**config.mk**
```make
export PLATFORM = ihp-sg13g2
export DESIGN_NAME = seq_detect_param
export DESIGN_NICKNAME = d
export VERILOG_FILES = /design/src/rtl/seq_detect_pkg.sv /design/src/rtl/seq_detect_cnt.sv /design/src/rtl/seq_detect_param.sv
export SDC_FILE = /design/constraint.sdc
export NUM_CORES = 1
export LEC_CHECK = 0
export BUFFER_PORTS_ARGS = -buffer_cell sg13g2_buf_2
export CAP_MARGIN = 15
export CORE_MARGIN = 20
export CORE_UTILIZATION = 30
export DETAILED_ROUTE_END_ITERATION = 12
export GPL_ROUTABILITY_DRIVEN = 0
export PLACE_DENSITY_LB_ADDON = 0.3
export SLEW_MARGIN = 20
export SYNTH_ARGS = -nofsm -noshare
export SYNTH_HDL_FRONTEND = slang
export SYNTH_SLANG_ARGS = --single-unit
export TNS_END_PERCENT = 30
```
**constraint.sdc**
```tcl
create_clock -name i_clk -period 1.7 [get_ports i_clk]
set_input_delay 0.255 -clock i_clk [delete_from_list [all_inputs] [get_ports i_clk]]
set_output_delay 0.255 -clock i_clk [all_outputs]
set_load 0.1 [all_outputs]
```
**src/rtl/seq_detect_pkg.sv**
```systemverilog
// seq_detect_pkg: shared state type, default pattern and window compare for seq_detect_param
//   IDLE/FILL/DETECT state enum, DEF_PATTERN/DEF_LEN (the legacy 1101101 detector),
//   pat_match(): compares the low len bits of a window against a pattern, skipping masked bits.
package seq_detect_pkg;
  typedef enum logic [1:0] {IDLE, FILL, DETECT} state_t;
  localparam logic [6:0] DEF_PATTERN = 7'b1101101;
  localparam int DEF_LEN = 7;
  localparam int CMP_W = 64;
  function automatic logic pat_match(
    input logic [CMP_W-1:0] pattern,
    input logic [CMP_W-1:0] window,
    input int len,
    input logic [CMP_W-1:0] mask
  );
    logic [CMP_W-1:0] in_len;
    in_len = ~({CMP_W{1'b1}} << len);
    return ((pattern ^ window) & ~mask & in_len) == '0;
  endfunction
endpackage

```
**src/rtl/seq_detect_cnt.sv**
```systemverilog
// seq_detect_cnt: saturating match counter, clear has priority over increment
//   clk, rst_n (async active-low), clr (sync clear), inc (count one), cnt (count value)
module seq_detect_cnt #(
  parameter int CNT_W = 8
) (
  input  logic             clk,
  input  logic             rst_n,
  input  logic             clr,
  input  logic             inc,
  output logic [CNT_W-1:0] cnt
);
  always_ff @(posedge clk or negedge rst_n)
    if (!rst_n) cnt <= '0;
    else if (clr) cnt <= '0;
    else if (inc && cnt != '1) cnt <= cnt + 1'b1;
endmodule

```
**src/rtl/seq_detect_param.sv**
```systemverilog
// seq_detect_param: runtime-programmable serial pattern detector with overlap modes
//   i_clk/i_rst_n: clock, async active-low reset
//   i_cfg_load, i_pattern, i_len, i_overlap: configuration latch (i_mask too with SEQ_DETECT_MASK_EN)
//   i_valid, i_data: qualified serial stream; i_cnt_clr: clears o_match_cnt
//   o_find: registered match pulse; o_match_cnt: saturating count;
//   o_cfg_err: last length illegal; o_armed: detector in FILL or DETECT
//   Optional macro SEQ_DETECT_MASK_EN adds per-bit wildcard mask i_mask.
module seq_detect_param
  import seq_detect_pkg::*;
#(
  parameter int MAX_LEN = 16,
  parameter int LEN_W = $clog2(MAX_LEN + 1),
  parameter int CNT_W = 8
) (
  input  logic               i_clk,
  input  logic               i_rst_n,
  input  logic               i_cfg_load,
  input  logic [MAX_LEN-1:0] i_pattern,
  input  logic [LEN_W-1:0]   i_len,
  input  logic               i_overlap,
`ifdef SEQ_DETECT_MASK_EN
  input  logic [MAX_LEN-1:0] i_mask,
`endif
  input  logic               i_valid,
  input  logic               i_data,
  input  logic               i_cnt_clr,
  output logic               o_find,
  output logic [CNT_W-1:0]   o_match_cnt,
  output logic               o_cfg_err,
  output logic               o_armed
);
  state_t state;
  logic [MAX_LEN-1:0] sreg, pat, mask, sreg_nxt;
  logic [LEN_W-1:0] len, fill, fill_nxt;
  logic ovl, hit, legal;
`ifdef SEQ_DETECT_MASK_EN
  always_ff @(posedge i_clk or negedge i_rst_n)
    if (!i_rst_n) mask <= '0;
    else if (i_cfg_load) mask <= i_mask;
`else
  assign mask = '0;
`endif
  always_comb begin
    sreg_nxt = {sreg[MAX_LEN-2:0], i_data};
    fill_nxt = (fill == LEN_W'(MAX_LEN)) ? fill : fill + 1'b1;
    legal = i_len != '0 && i_len <= LEN_W'(MAX_LEN);
    // a load in the same cycle suppresses any completing bit
    hit = i_valid && !i_cfg_load && state != IDLE && fill_nxt >= len &&
          pat_match(CMP_W'(pat), CMP_W'(sreg_nxt), int'(len), CMP_W'(mask));
  end
  always_ff @(posedge i_clk or negedge i_rst_n)
    if (!i_rst_n) begin
      state <= IDLE;
      sreg <= '0;
      fill <= '0;
      pat <= '0;
      len <= '0;
      ovl <= 1'b0;
      o_find <= 1'b0;
      o_cfg_err <= 1'b0;
    end else if (i_cfg_load) begin
      pat <= i_pattern;
      len <= i_len;
      ovl <= i_overlap;
      sreg <= '0;
      fill <= '0;
      o_find <= 1'b0;
      o_cfg_err <= !legal;
      state <= legal ? FILL : IDLE;
    end else begin
      o_find <= hit;
      if (i_valid && state != IDLE) begin
        sreg <= sreg_nxt;
        // non-overlapping mode restarts the fill so matched bits are never reused
        fill <= (hit && !ovl) ? '0 : fill_nxt;
        state <= (hit && !ovl) ? FILL : (fill_nxt >= len) ? DETECT : FILL;
      end
    end
  assign o_armed = state != IDLE;
  seq_detect_cnt #(.CNT_W(CNT_W)) u_cnt (
    .clk(i_clk),
    .rst_n(i_rst_n),
    .clr(i_cnt_clr),
    .inc(hit),
    .cnt(o_match_cnt)
  );
endmodule

```
Word-level counts from Yosys, hierarchy flattened
Index checks and enable logic that the tools add are counted.
- add/sub/neg operators: 2
- magnitude comparators: 2
- eq/ne operators: 2
- shift operators: 1
- multiplexer cells: 14
- bitwise operators: 3
- reductions and logical operators: 16
- operator list (kind ; count):
    $and A16 B64 Y64 ; 1
    $logic_not A64 Y1 ; 1
    $not A64 Y64 ; 1
    $shl A64 B5 Y64 const A ; 1
    $mux W15 ; 2
    $mux W5 ; 4
    $mux W8 ; 2
    $xor A16 B16 Y16 ; 1
    $add A8 B1 Y8 const B ; 1
    $logic_and A1 B1 Y1 ; 8
    $mux W2 ; 4
    $ne A8 B8 Y1 const B ; 1
    $reduce_bool A2 Y1 ; 3
    $add A5 B1 Y5 const B ; 1
    $eq A5 B5 Y1 const B ; 1
    $ge A5 B5 Y1 ; 1
    $le A5 B5 Y1 const B ; 1
    $reduce_bool A5 Y1 ; 1
    $logic_not A1 Y1 ; 3
    $mux W1 ; 2
- register bits: 54
- input port bits: 28
- output and inout port bits: 11
- logic and storage cells: 49

Depth between registers and ports, before layout
Gate-level depths: netlist (run 1).
- depth in word-level cells: 9
- depth in mapped cells: 9
- gate-level depth less buffers: 7

Modules after synthesis
A second synthesis (run 1) with hierarchy kept.
- cell total of the unflattened synthesis: 291
- area total of the unflattened synthesis: 5054.8 µm²
- modules (own cells, without submodules) (module ; instances ; cells an instance ; area each (µm²) ; seq. area each (µm²)):
    seq_detect_param ; 1 ; 248 ; 4334.5 ; 2253.5
    seq_detect_cnt ; 1 ; 43 ; 720.3 ; 391.9

Worst setup path before layout (run 1)
Ideal clock, no wire load.
- kind: register -> register
- start point: register u_cnt.cnt[0]
- end point: register u_cnt.cnt[3]
- arrival time: 1.417 ns
- setup slack: 0.164 ns
- cell stages (with the launch flop): 8
- buffers on the path: 0
- period minus slack after synthesis: 1.536 ns
- cells stage by stage: dfrbpq_1 and4_1 and2_1 and2_1 nand3_1 nand4_1 nor3_1 mux2_1
- word-level cells in the longest chain between the ends: 3
- elaborated cells on any way between the ends: 6
- those cells by class: 1 x add/sub; 1 x eq/ne; 2 x mux; 2 x reduce/logical
- ends and longest elaborated chain (what ; line ; source):
    start, declared ; seq_detect_cnt.sv:10 ; output logic [CNT_W-1:0] cnt
    start signal, assigned ; seq_detect_cnt.sv:15 ; else if (inc && cnt != '1) cnt <= cnt + 1'b1;
    $add A8 B1 Y8 or $ne A8 B8 Y1 (tied branches) ; seq_detect_cnt.sv:15 ;
    $mux W8 or $logic_and A1 B1 Y1 (tied branches) ; seq_detect_cnt.sv:15 ;
    $mux W8 or $reduce_bool A2 Y1 (tied branches) ; -- ;
Several ways; a longest one is shown, not always the timed one. The select of a mux whose other input is x is not followed.
A chain may end at the register's enable or synchronous reset.

Final worst setup path (run 1)
- start point: register len[4]
- end point: register u_cnt.cnt[1]
- word-level cells in the longest chain between the ends: 7
- elaborated cells on any way between the ends: 9
- those cells by class: 1 x order compare; 1 x shift; 2 x bitwise; 5 x reduce/logical
- ends and longest elaborated chain (what ; line ; source):
    start, declared ; seq_detect_param.sv:34 ; logic [LEN_W-1:0] len, fill, fill_nxt;
    start signal, assigned ; seq_detect_param.sv:63 ; len <= i_len;
    $shl A64 B5 Y64 ; seq_detect_pkg.sv:16 ; in_len = ~({CMP_W{1'b1}} << len);
    $not A64 Y64 ; seq_detect_pkg.sv:16 ;
    $and A16 B64 Y64 ; seq_detect_pkg.sv:17 ; return ((pattern ^ window) & ~mask & in_len) == '0;
    $logic_not A64 Y1 ; seq_detect_pkg.sv:17 ;
    $logic_and A1 B1 Y1 (*) ; seq_detect_param.sv:48 ; hit = i_valid && !i_cfg_load && state != IDLE && fill_nxt >= len &&
    $logic_and A1 B1 Y1 (*) ; seq_detect_cnt.sv:15 ;
    $reduce_bool A2 Y1 (no source line) (*) ; -- ;
Every way passes the cells marked *; elsewhere a longest branch is shown, timed or not.

==> results of run 1 <==
[sequential cells by signal, indices dropped and copies added, names as in the netlist]
name       count
state          2
ovl            1
u_cnt.cnt      8
o_find         1
sreg          15
fill           5
o_cfg_err      1
pat           16
len            5
[cell families (layout without fill, tap and decap cells)]
kind of cell	count (synthesis)	count (layout)
xor gates and xnor gates	19	19
and+or+nand+nor	90	90
muxes	25	25
buffers and inverters	38	107
AOI/OAI and AO/OA	62	62
DFF	54	54
[worst max-delay path by stage]
stage                 startpoint           end  slack (ps)  cells past startpoint
floorplan           u_cnt.cnt[0]  u_cnt.cnt[3]         160                      7
global placement         fill[1]  u_cnt.cnt[1]         160                      8
detailed placement        len[2]  u_cnt.cnt[1]         110                      8
CTS                       len[2]  u_cnt.cnt[1]         100                      8
global route              len[4]  u_cnt.cnt[3]          30                      7
finish                    len[4]  u_cnt.cnt[1]         110                      7
[power groups by stage]
stage,Sequential (µW),Combinational (µW),Clock [µW]
global placement,1830,259,0
finish,1810,262,479
global route,1810,287,531
CTS,1810,261,493
floorplan,1830,167,0
detailed placement,1830,260,0
[area by class of cell]
| type | instances | area [µm²] | share of cell area [%] |
|---|---|---|---|
| clock inverter | 2 | 10.9 | 0.189 |
| timing repair buffer | 72 | 604 | 10.5 |
| sequential | 54 | 2650 | 45.9 |
| multi-input combinational | 196 | 2250 | 38.9 |
| clock buffer | 9 | 131 | 2.26 |
| inverter | 24 | 131 | 2.26 |
[through the flow]
step	utilization [%]	total power, µW
3_5_place_dp	33.3	2090
5_1_grt	34.2	2630
4_1_cts	34.2	2560
3_3_place_gp	33.3	2090
6_report	34.2	2550
2_1_floorplan	-	2000
[cells in the mapped netlist (all sizes together)]
library cell and count:
dfrbpq 54, mux2 25, inv 24, o21ai 23
a22oi 20, xor2 15, buf 14, a21oi 12
nand2 11, nor2 11, nand3 10, nor3 9
nor2b 8, and2 7, or2 7, nand2b 6
nand4 5, a21o 4, nand3b 4, xnor2 4
a221oi 3, and4 3, nor4 3, or4 3
or3 2, and3 1
[layer usage]
metal,part of all wire (%),routed length [µm],GRT usage (%)
Metal2,53,5190,11.1
Metal4,0.92,90,0
Metal5,0.021,2,0
Metal3,46,4460,7.76
==> metrics.cfg, run 1 <==
[status]
status = finished, final reports clean

[global_routing]
grt-ovfl-total = 0
grt_max_degree = 9
grt_pass1_wl_um = 15000
antenna_found_initial = 0
grt_pass1_vias = 2436
grt_usage_pct = 4.61

[timing]
hold_ws_ps = 184
hold_viol = 0
rsz0062_at_grt = false
setup_viol = 0
fmax_ghz = 0.629
clock_skew_ps = 9.88
tightestPinTransition_ps = 349
maxSlewHeadroom_pct = 86.1
setup_slack_ps = 111
fin_setup_tns_ps = 0
drv_fanout = 0
fin_crit_ps = 1590
slew_viol_final = 0
finalCritPeriodShare_pct = 93.5

[worst_setup_path]
critPathMostFrequentCell = or4_1
path_class = reg -> reg
crit_path_end_kind = flop
critPathMaxFanout = 7
start_kind = flop
rrSetupSlack_ps = 110
worstPathRequired_ps = 1830
reg2reg_to = u_cnt.cnt[1]
worstPathCellList = or4_1, a21oi_1, nand3_1, or4_1, a21oi_2, and4_1, mux2_1
critPathArrivalTime_ps = 1720
r2r_cells = 7
rr_startpoint = len[4]
slowest_stage = dfrbpq_1
path_delay_family = simple AND/OR/NAND/NOR gates
cp.buffers_inverters = 0
slowest_delay_ps = 230

[yosys]
synth-simple-area-share_pct = 16.8
synth_compound_area_share_pct = 12.3
ys_seq_area_share_pct = 51.1
yosysWarnings = 1
yosys_register_bits = 54
synth_cells = 288
postSynthAreaPerCell_um2 = 18.0
netlist.area_leader.share_pct = 51.1
synth_xor_area_share_pct = 5.33
synth_area_leader_cell = dfrbpq_1
syn-cell-area_um2 = 5180
ys_types = 34
syn-num-nets = 316
synth_comb_area_leader = simple AND/OR/NAND/NOR gates
synth_mux_area_share_pct = 8.76
ys_top_cells_by_area = dfrbpq_1 51%, mux2_1 8.8%, xor2_1 4.2%

[clock_tree]
insertion_delay_ps = 240
clk_path_buf_depth = 2
cts_hold_buf = 0
clock-root-buffer = buf_4
post-cts-setup-buffers = 0
cts_sinks = 54
h-tree-depth = 3
clk_pin_slew_ps = 60
cts_buffers = 9
cts_tree = done
post_cts_resized = 0

[pwr]
power.density_nw_per_um2 = 442
power_frac_comb_pct = 10.3
switching_share_pct = 18.0
ir_worst_vdd_v = 0.00476
p_leak_uw = 0.711
seqPwrFrac_pct = 70.9
power.switching_uw = 459
clkPwrFrac_pct = 18.8
intPower_uw = 2090

[finish]
area_growth_pct = 11.4
drive_gt1_share_pct = 16.5
stdcell_count = 357
final_cell_area_um2 = 5770
final_cell_mix = 54 x dfrbpq_1, 41 x buf_2, 30 x buf_1, 26 x inv_1, 25 x mux2_1
antenna_cells = 0
fillCellCount = 1114
layout.nets = 385
final_common_cell = dfrbpq_1

[place]
pre_cts_ws_ps = 107
hpwl_um = 7660
placed_cells = 346
io_buffers = 38
placed_cell_area_um2 = 5610

[drt]
drtIter0Drc = 96
drtAntennaViolNets = 0
wirelength_um = 9750
dr.pass1.iters = 4
dr_total_vias = 2264
drc = 0
detail_route.wl_per_cell_um = 27.3
viasPerCell = 6.34

[die]
pin_count = 39
fp.dieW_um = 171
die_y_um = 171
start_util_pct = 30.7
core_area_um2 = 16800
die_area_um2 = 29400
taps = 0
placementRows = 34

[min_path]
hold_start = i_cnt_clr
hold_path_depth = 2
min_to = u_cnt.cnt[5]
min_path_type = in -> reg

[job]
cap_viol_max_count = 0

(Power assumes the default switching activity.)
==> run 2, diff against run 1 <==
--- a/config.mk
+++ b/config.mk
@@ -5,6 +5,7 @@
 export SDC_FILE = /design/constraint.sdc
 export NUM_CORES = 1
 export LEC_CHECK = 0
+export ABC_AREA = 1
 export BUFFER_PORTS_ARGS = -buffer_cell sg13g2_buf_2
 export CAP_MARGIN = 15
 export CORE_MARGIN = 20
==> run 2 against run 1 <==
  * First-iteration DRC count fell by 24%
  * Sequential share of layout area up 1.6 points
  * Maximum frequency up 8.1%
  * Register-to-register slack better by 120 ps
  * Synthesized area is 3.4% lower
  * Largest cell class unchanged
  * Highest routed layer is now Metal4
==> metrics.cfg, run 2 <==
[status]
status = finished, final reports clean

[global_routing]
grt_pass1_wl_um = 14300  ; -4.8%
grt_usage_pct = 4.47  ; -0.14 points
grt_use_metal4_pct = 0  ; unchanged
grt.busiest_layer = Metal2
grt_max_degree = 9  ; unchanged
antenna_found_initial = 0  ; unchanged
grt-ovfl-total = 0  ; unchanged
use_metal2_pct = 11.3  ; +0.24 points
grt_pass1_vias = 2334  ; -4.2%
use_metal3_pct = 7.09  ; -0.67 points

[worst_setup_path]
critPathMostFrequentCell = nand2_1
worstPathRequired_ps = 1830  ; about the same
path_delay_family = simple AND/OR/NAND/NOR gates
crit_path_end_kind = flop
cp.buffers_inverters = 1  ; +1
slowest_delay_ps = 240  ; about the same
slowest_stage = dfrbpq_1
critPathArrivalTime_ps = 1600  ; -120 ps
start_kind = flop
path_class = reg -> reg
critPathMaxFanout = 7  ; unchanged
worstPathCellList = nand2_1, nor2_1, nand3_1, nand2_1, a21oi_1, a21oi_2, nand3_1, buf_1, nand2_1, nand3_1, nand2_1

[job]
cap_viol_max_count = 0  ; unchanged

[drt]
wirelength_um = 9030  ; -7.4%
detail_route.wl_per_cell_um = 23.7  ; -13%
drtAntennaViolNets = 0  ; unchanged
dr.pass1.iters = 4  ; unchanged
drc = 0  ; unchanged
drtIter0Drc = 73  ; -24%
viasPerCell = 5.63  ; -11%
dr_total_vias = 2145  ; -5.3%

[die]
fp.dieW_um = 169  ; -1.3%
die_y_um = 169  ; -1.3%
taps = 0  ; unchanged
start_util_pct = 31.2  ; +0.41 points
placementRows = 33  ; -2.9%
core_area_um2 = 16000  ; -4.7%
pin_count = 39  ; unchanged
die_area_um2 = 28600  ; -2.6%

[finish]
largest_reg_flops = 16  ; unchanged
area_growth_pct = 11.5
antenna_cells = 0  ; unchanged
drive_gt1_share_pct = 16.3  ; -0.25 points
reg_top3 = pat: 16 flops, sreg: 15 flops, u_cnt.cnt: 8 flops
layout.nets = 409  ; +6.2%
final_cell_mix = 75 x nand2_1, 54 x dfrbpq_1, 39 x buf_2, 38 x inv_1, 34 x nor2_1
top_register = pat
final_common_cell = nand2_1

[min_path]
min_path_type = in -> reg

[timing]
tightestPinTransition_ps = 363  ; +14.5 ps
fin_crit_ps = 1470  ; -119 ps
fmax_ghz = 0.680  ; +8.1%
setup_viol = 0  ; unchanged
hold_viol = 0  ; unchanged
fin_setup_tns_ps = 0  ; unchanged
rsz0062_at_grt = false
drv_fanout = 0  ; unchanged
clock_skew_ps = 7.23  ; -2.65 ps
finalCritPeriodShare_pct = 86.5  ; -7.0 points
maxSlewHeadroom_pct = 85.5  ; -0.58 points
slew_viol_final = 0  ; unchanged
setup_slack_ps = 230  ; +119 ps

[clock_tree]
cts_hold_buf = 0  ; unchanged
clk_path_buf_depth = 2  ; unchanged
cts_sinks = 54  ; unchanged
cts_buffers = 9  ; unchanged
post_cts_resized = 0  ; unchanged
insertion_delay_ps = 250  ; about the same
h-tree-depth = 3  ; unchanged
post-cts-setup-buffers = 0  ; unchanged
clk_pin_slew_ps = 50  ; about the same
cts_tree = done
clock-root-buffer = buf_4

[pwr]
p_leak_uw = 0.667  ; -6.3%
ir_worst_vdd_v = 0.00475  ; -0.28%
power.density_nw_per_um2 = 468  ; +5.9%

[yosys]
ys_top_cells_by_area = dfrbpq_1 53%, nand2_1 11%, mux2_1 5.8%
postSynthAreaPerCell_um2 = 15.7  ; -13%
synth.top_cells.by_count = 75 x nand2_1, 54 x dfrbpq_1, 36 x inv_1, 34 x nor2_1, 31 x o21ai_1
yosysWarnings = 1  ; unchanged
yosys_register_bits = 54  ; unchanged
synthFlopType = dfrbpq_1
ys_seq_area_share_pct = 52.9  ; +1.8 points
syn-cell-area_um2 = 5000  ; -3.4%
netlist.area_leader.share_pct = 52.9  ; +1.8 points
ys_types = 24  ; -29%
synth_area_leader_cell = dfrbpq_1
synth_cells = 319  ; +11%
syn-num-nets = 347  ; +9.8%
yosysMostFrequentCell = nand2_1

[place]
pre_cts_ws_ps = 223  ; +116 ps
hpwl_um = 7130  ; -6.9%
io_buffers = 38  ; unchanged

## run 2: final cells by class
cell class	instances	area [µm²]
clock buffers	9	131
clock inverters	2	10.9
fillers	1084	10500
inverters	37	203
multi-input cells	221	2090
flip-flops and latches	54	2650
repair buffers	58	492
## run 2: path summary, 6_finish.rpt
path,from,end,slack [ps],depth (start not counted)
min reg2reg,state[0],state[0],300,2
max in group asynchronous,i_rst_n,pat[0],990,3
max,fill[1],u_cnt.cnt[6],230,11
min in group asynchronous,i_rst_n,fill[3],250,1
max reg2reg,fill[1],u_cnt.cnt[6],230,11
min,i_cnt_clr,u_cnt.cnt[7],160,2
## run 2: logic make-up after synthesis
logic type / after synthesis / synth area share (%)
DFF: 54 / 52.9
buffers and inverters: 44 / 5.22
xor gates and xnor gates: 17 / 4.93
muxes: 16 / 5.81
and+or+nand+nor: 145 / 23.1
AOI/OAI and AO/OA: 43 / 7.98
## run 2: per-stage QoR
step                      std cells  total power [µW]  util [%]  instance area [µm²]  hold WS [ps]
final                           381              2610      34.7                 5580           159
after global routing            381              2700      34.7                 5580           144
after CTS                       381              2620      34.7                 5580           153
after detailed placement        370              2160      33.9                 5430           289
after global placement          370              2150      33.9                 5430           282
after floorplan                 319              2050         -                 5000           271
## run 2: power breakdown
| part | internal (µW) | switching [µW] | total, µW |
|---|---|---|---|
| registers | 1790 | 44.5 | 1830 |
| logic | 121 | 176 | 297 |
| clock network | 199 | 278 | 477 |
| total | 2110 | 498 | 2610 |
## run 2: layer usage
metal,wire length (µm),share of wire [%]
Metal5,0,0
Metal4,112,1.2
Metal3,4050,45
Metal2,4860,54
==> run 3, diff against run 2 <==
==> constraint.sdc (replaced) <==
create_clock -name i_clk -period 1.8 [get_ports i_clk]
set_input_delay 0.27 -clock i_clk [delete_from_list [all_inputs] [get_ports i_clk]]
set_output_delay 0.27 -clock i_clk [all_outputs]
set_load 0.1 [all_outputs]
==> run 3 against run 2 <==
  * Utilization rose by 0.12 points
  * Via count rose by 0.89%
  * Register-to-register slack improved by 50 ps
  * Worst hold slack better by 15 ps
  * Global-route usage about the same
  * Combinational power is 6% lower
  * Die area stayed put
  * Critical path depth increased by 1
  * Clock power fell by 5.0%
  * First-iteration DRC count is 1.4% higher
  * Sequential power down 5%
  * Largest cell class unchanged
  * Highest routed layer unchanged
==> metrics.cfg, run 3 (synthesized netlist as in run 2, its figures left out) <==
[status]
status = finished, final reports clean

[worst_setup_path]
slowest_delay_ps = 240  ; about the same
start_kind = flop
critPathMostFrequentCell = nand2_1
worstPathCellList = nor2_2, nand2_1, nor2_1, nand2_1, nand2_1, nand2_1, nor2_1, nor2b_2, nand3_1, buf_1, o21ai_1, nor2_1
critPathArrivalTime_ps = 1650  ; +50 ps
rr_startpoint = len[3]
path_class = reg -> reg
crit_path_end_kind = flop
worstPathRequired_ps = 1930  ; +100 ps
cp.buffers_inverters = 1  ; unchanged
slowest_stage = dfrbpq_1
critPathMaxFanout = 8  ; +1
path_delay_family = simple AND/OR/NAND/NOR gates
critPathLaunch = len[3]

[finish]
final_cell_area_um2 = 5600  ; +0.36%
drive_gt1_share_pct = 15.9  ; -0.39 points
antenna_cells = 0  ; unchanged
final_common_cell = nand2_1
stdcell_count = 384  ; +0.79%
final_cell_mix = 75 x nand2_1, 54 x dfrbpq_1, 38 x inv_1, 38 x buf_2, 34 x nor2_1
layout.nets = 412  ; +0.73%
largest_reg_flops = 16  ; unchanged
area_growth_pct = 11.9
reg_top3 = pat: 16 flops, sreg: 15 flops, u_cnt.cnt: 8 flops
top_register = pat

[min_path]
min_path_type = in -> reg
hold_start = i_cnt_clr

[timing]
fmax_ghz = 0.660  ; -3.0%
slew_viol_final = 0  ; unchanged
setup_viol = 0  ; unchanged
fin_setup_tns_ps = 0  ; unchanged
rsz0062_at_grt = false
hold_viol = 0  ; unchanged
clock_skew_ps = 10.5  ; +3.31 ps
finalCritPeriodShare_pct = 84.2  ; -2.3 points
maxSlewHeadroom_pct = 86.4  ; +0.93 points
fin_crit_ps = 1520  ; +45.3 ps
drv_fanout = 0  ; unchanged
tightestPinTransition_ps = 340  ; -23.2 ps

[place]
io_buffers = 38  ; unchanged
hpwl_um = 7080  ; -0.78%
placed_cells = 371  ; +0.27%
placed_cell_area_um2 = 5440  ; +0.10%

[die]
taps = 0  ; unchanged
die_y_um = 169  ; unchanged
core_area_um2 = 16000  ; unchanged
placementRows = 33  ; unchanged
die_area_um2 = 28600  ; unchanged
start_util_pct = 31.2  ; unchanged
fp.dieW_um = 169  ; unchanged
pin_count = 39  ; unchanged

[global_routing]
use_metal3_pct = 7.39  ; +0.30 points
grt.busiest_layer = Metal2
grt_pass1_vias = 2372  ; +1.6%
grt_pass1_wl_um = 14400  ; +0.61%
use_metal2_pct = 11.1  ; -0.22 points
antenna_found_initial = 0  ; unchanged
grt_use_metal4_pct = 0  ; unchanged
grt_usage_pct = 4.51  ; +0.038 points
grt_max_degree = 9  ; unchanged
grt-ovfl-total = 0  ; unchanged

[clock_tree]
insertion_delay_ps = 250  ; about the same
clock-root-buffer = buf_4
cts_buffers = 9  ; unchanged
post_cts_resized = 0  ; unchanged
h-tree-depth = 3  ; unchanged
cts_sinks = 54  ; unchanged
clk_pin_slew_ps = 60  ; about the same
cts_tree = done
clk_path_buf_depth = 2  ; unchanged

[drt]
drc = 0  ; unchanged
metal3_length_um = 4090  ; +0.86%
drtAntennaViolNets = 0  ; unchanged
wirelength_um = 9000  ; -0.25%
dr.pass1.iters = 4  ; unchanged
dr_total_vias = 2164  ; +0.89%
viasPerCell = 5.64  ; about the same
drtIter0Drc = 74  ; +1.4%
wl_metal4_um = 84  ; -25%
detail_route.wl_per_cell_um = 23.4  ; -1.0%
drt-metal2-wl_um = 4830  ; -0.64%

[pwr]
ir_worst_vdd_v = 0.00404  ; -15%
finalPower_uw = 2460  ; -5.5%
power.density_nw_per_um2 = 440  ; -5.8%
p_leak_uw = 0.667  ; about the same

[job]
cap_viol_max_count = 0  ; unchanged

run 3: cell types whose count changed in the layout (fill, tap and decap cells not counted), sizes merged:
| cell | change |
|---|---|
| buf | +3 |
run 3: timing repair:
item	in CTS	in global routing
endpoints found under the setup margin	0	4
setup buffers	0	2
hold buffers	0	0
run 3: where the power goes:
part           switching (µW)  internal [µW]
Clock                     264            188
Sequential               42.0           1690
Combinational             165            114
Total                     472           1990
run 3: path summary, 6_finish.rpt:
kind                                end  slack, ps  cells after the start
setup / recovery           u_cnt.cnt[4]        280                     12
hold / removal             u_cnt.cnt[0]        170                      2
setup reg to reg           u_cnt.cnt[4]        280                     12
hold reg to reg                state[0]        300                      2
max in group asynchronous      sreg[14]       1020                      3
min in group asynchronous  u_cnt.cnt[2]        260                      1
run 3: final cells by class:
cell class	count	area, µm²
multi-input combinational	221	2090
inverter	37	203
clock buffer	9	131
clock inverter	2	10.9
fill	1077	10500
timing repair buffer	61	512
sequential	54	2650
run 3: metal layers:
layer / up-vias / share of wire, %
Metal5: - / 0
Metal1: 1186 / -
Metal4: 0 / 0.93
Metal3: 16 / 45
Metal2: 962 / 54
run 3: worst reg2reg max path: cells and delay by family, from the launching register on:
kind	cells	stage delay, ps
buffers and inverters	1	180
AOI/OAI and AO/OA	1	140
and+or+nand+nor	10	860
DFF	1	240
run 3: through the flow:
| stage | worst slack, ps | hold WS [ps] | utilization, % |
|---|---|---|---|
| floorplan | 176 | 271 | - |
| CTS | 132 | 166 | 34.8 |
| global route | 56.5 | 158 | 34.9 |
| detailed placement | 141 | 288 | 33.9 |
| global placement | 227 | 285 | 33.9 |
| finish | 285 | 174 | 34.9 |
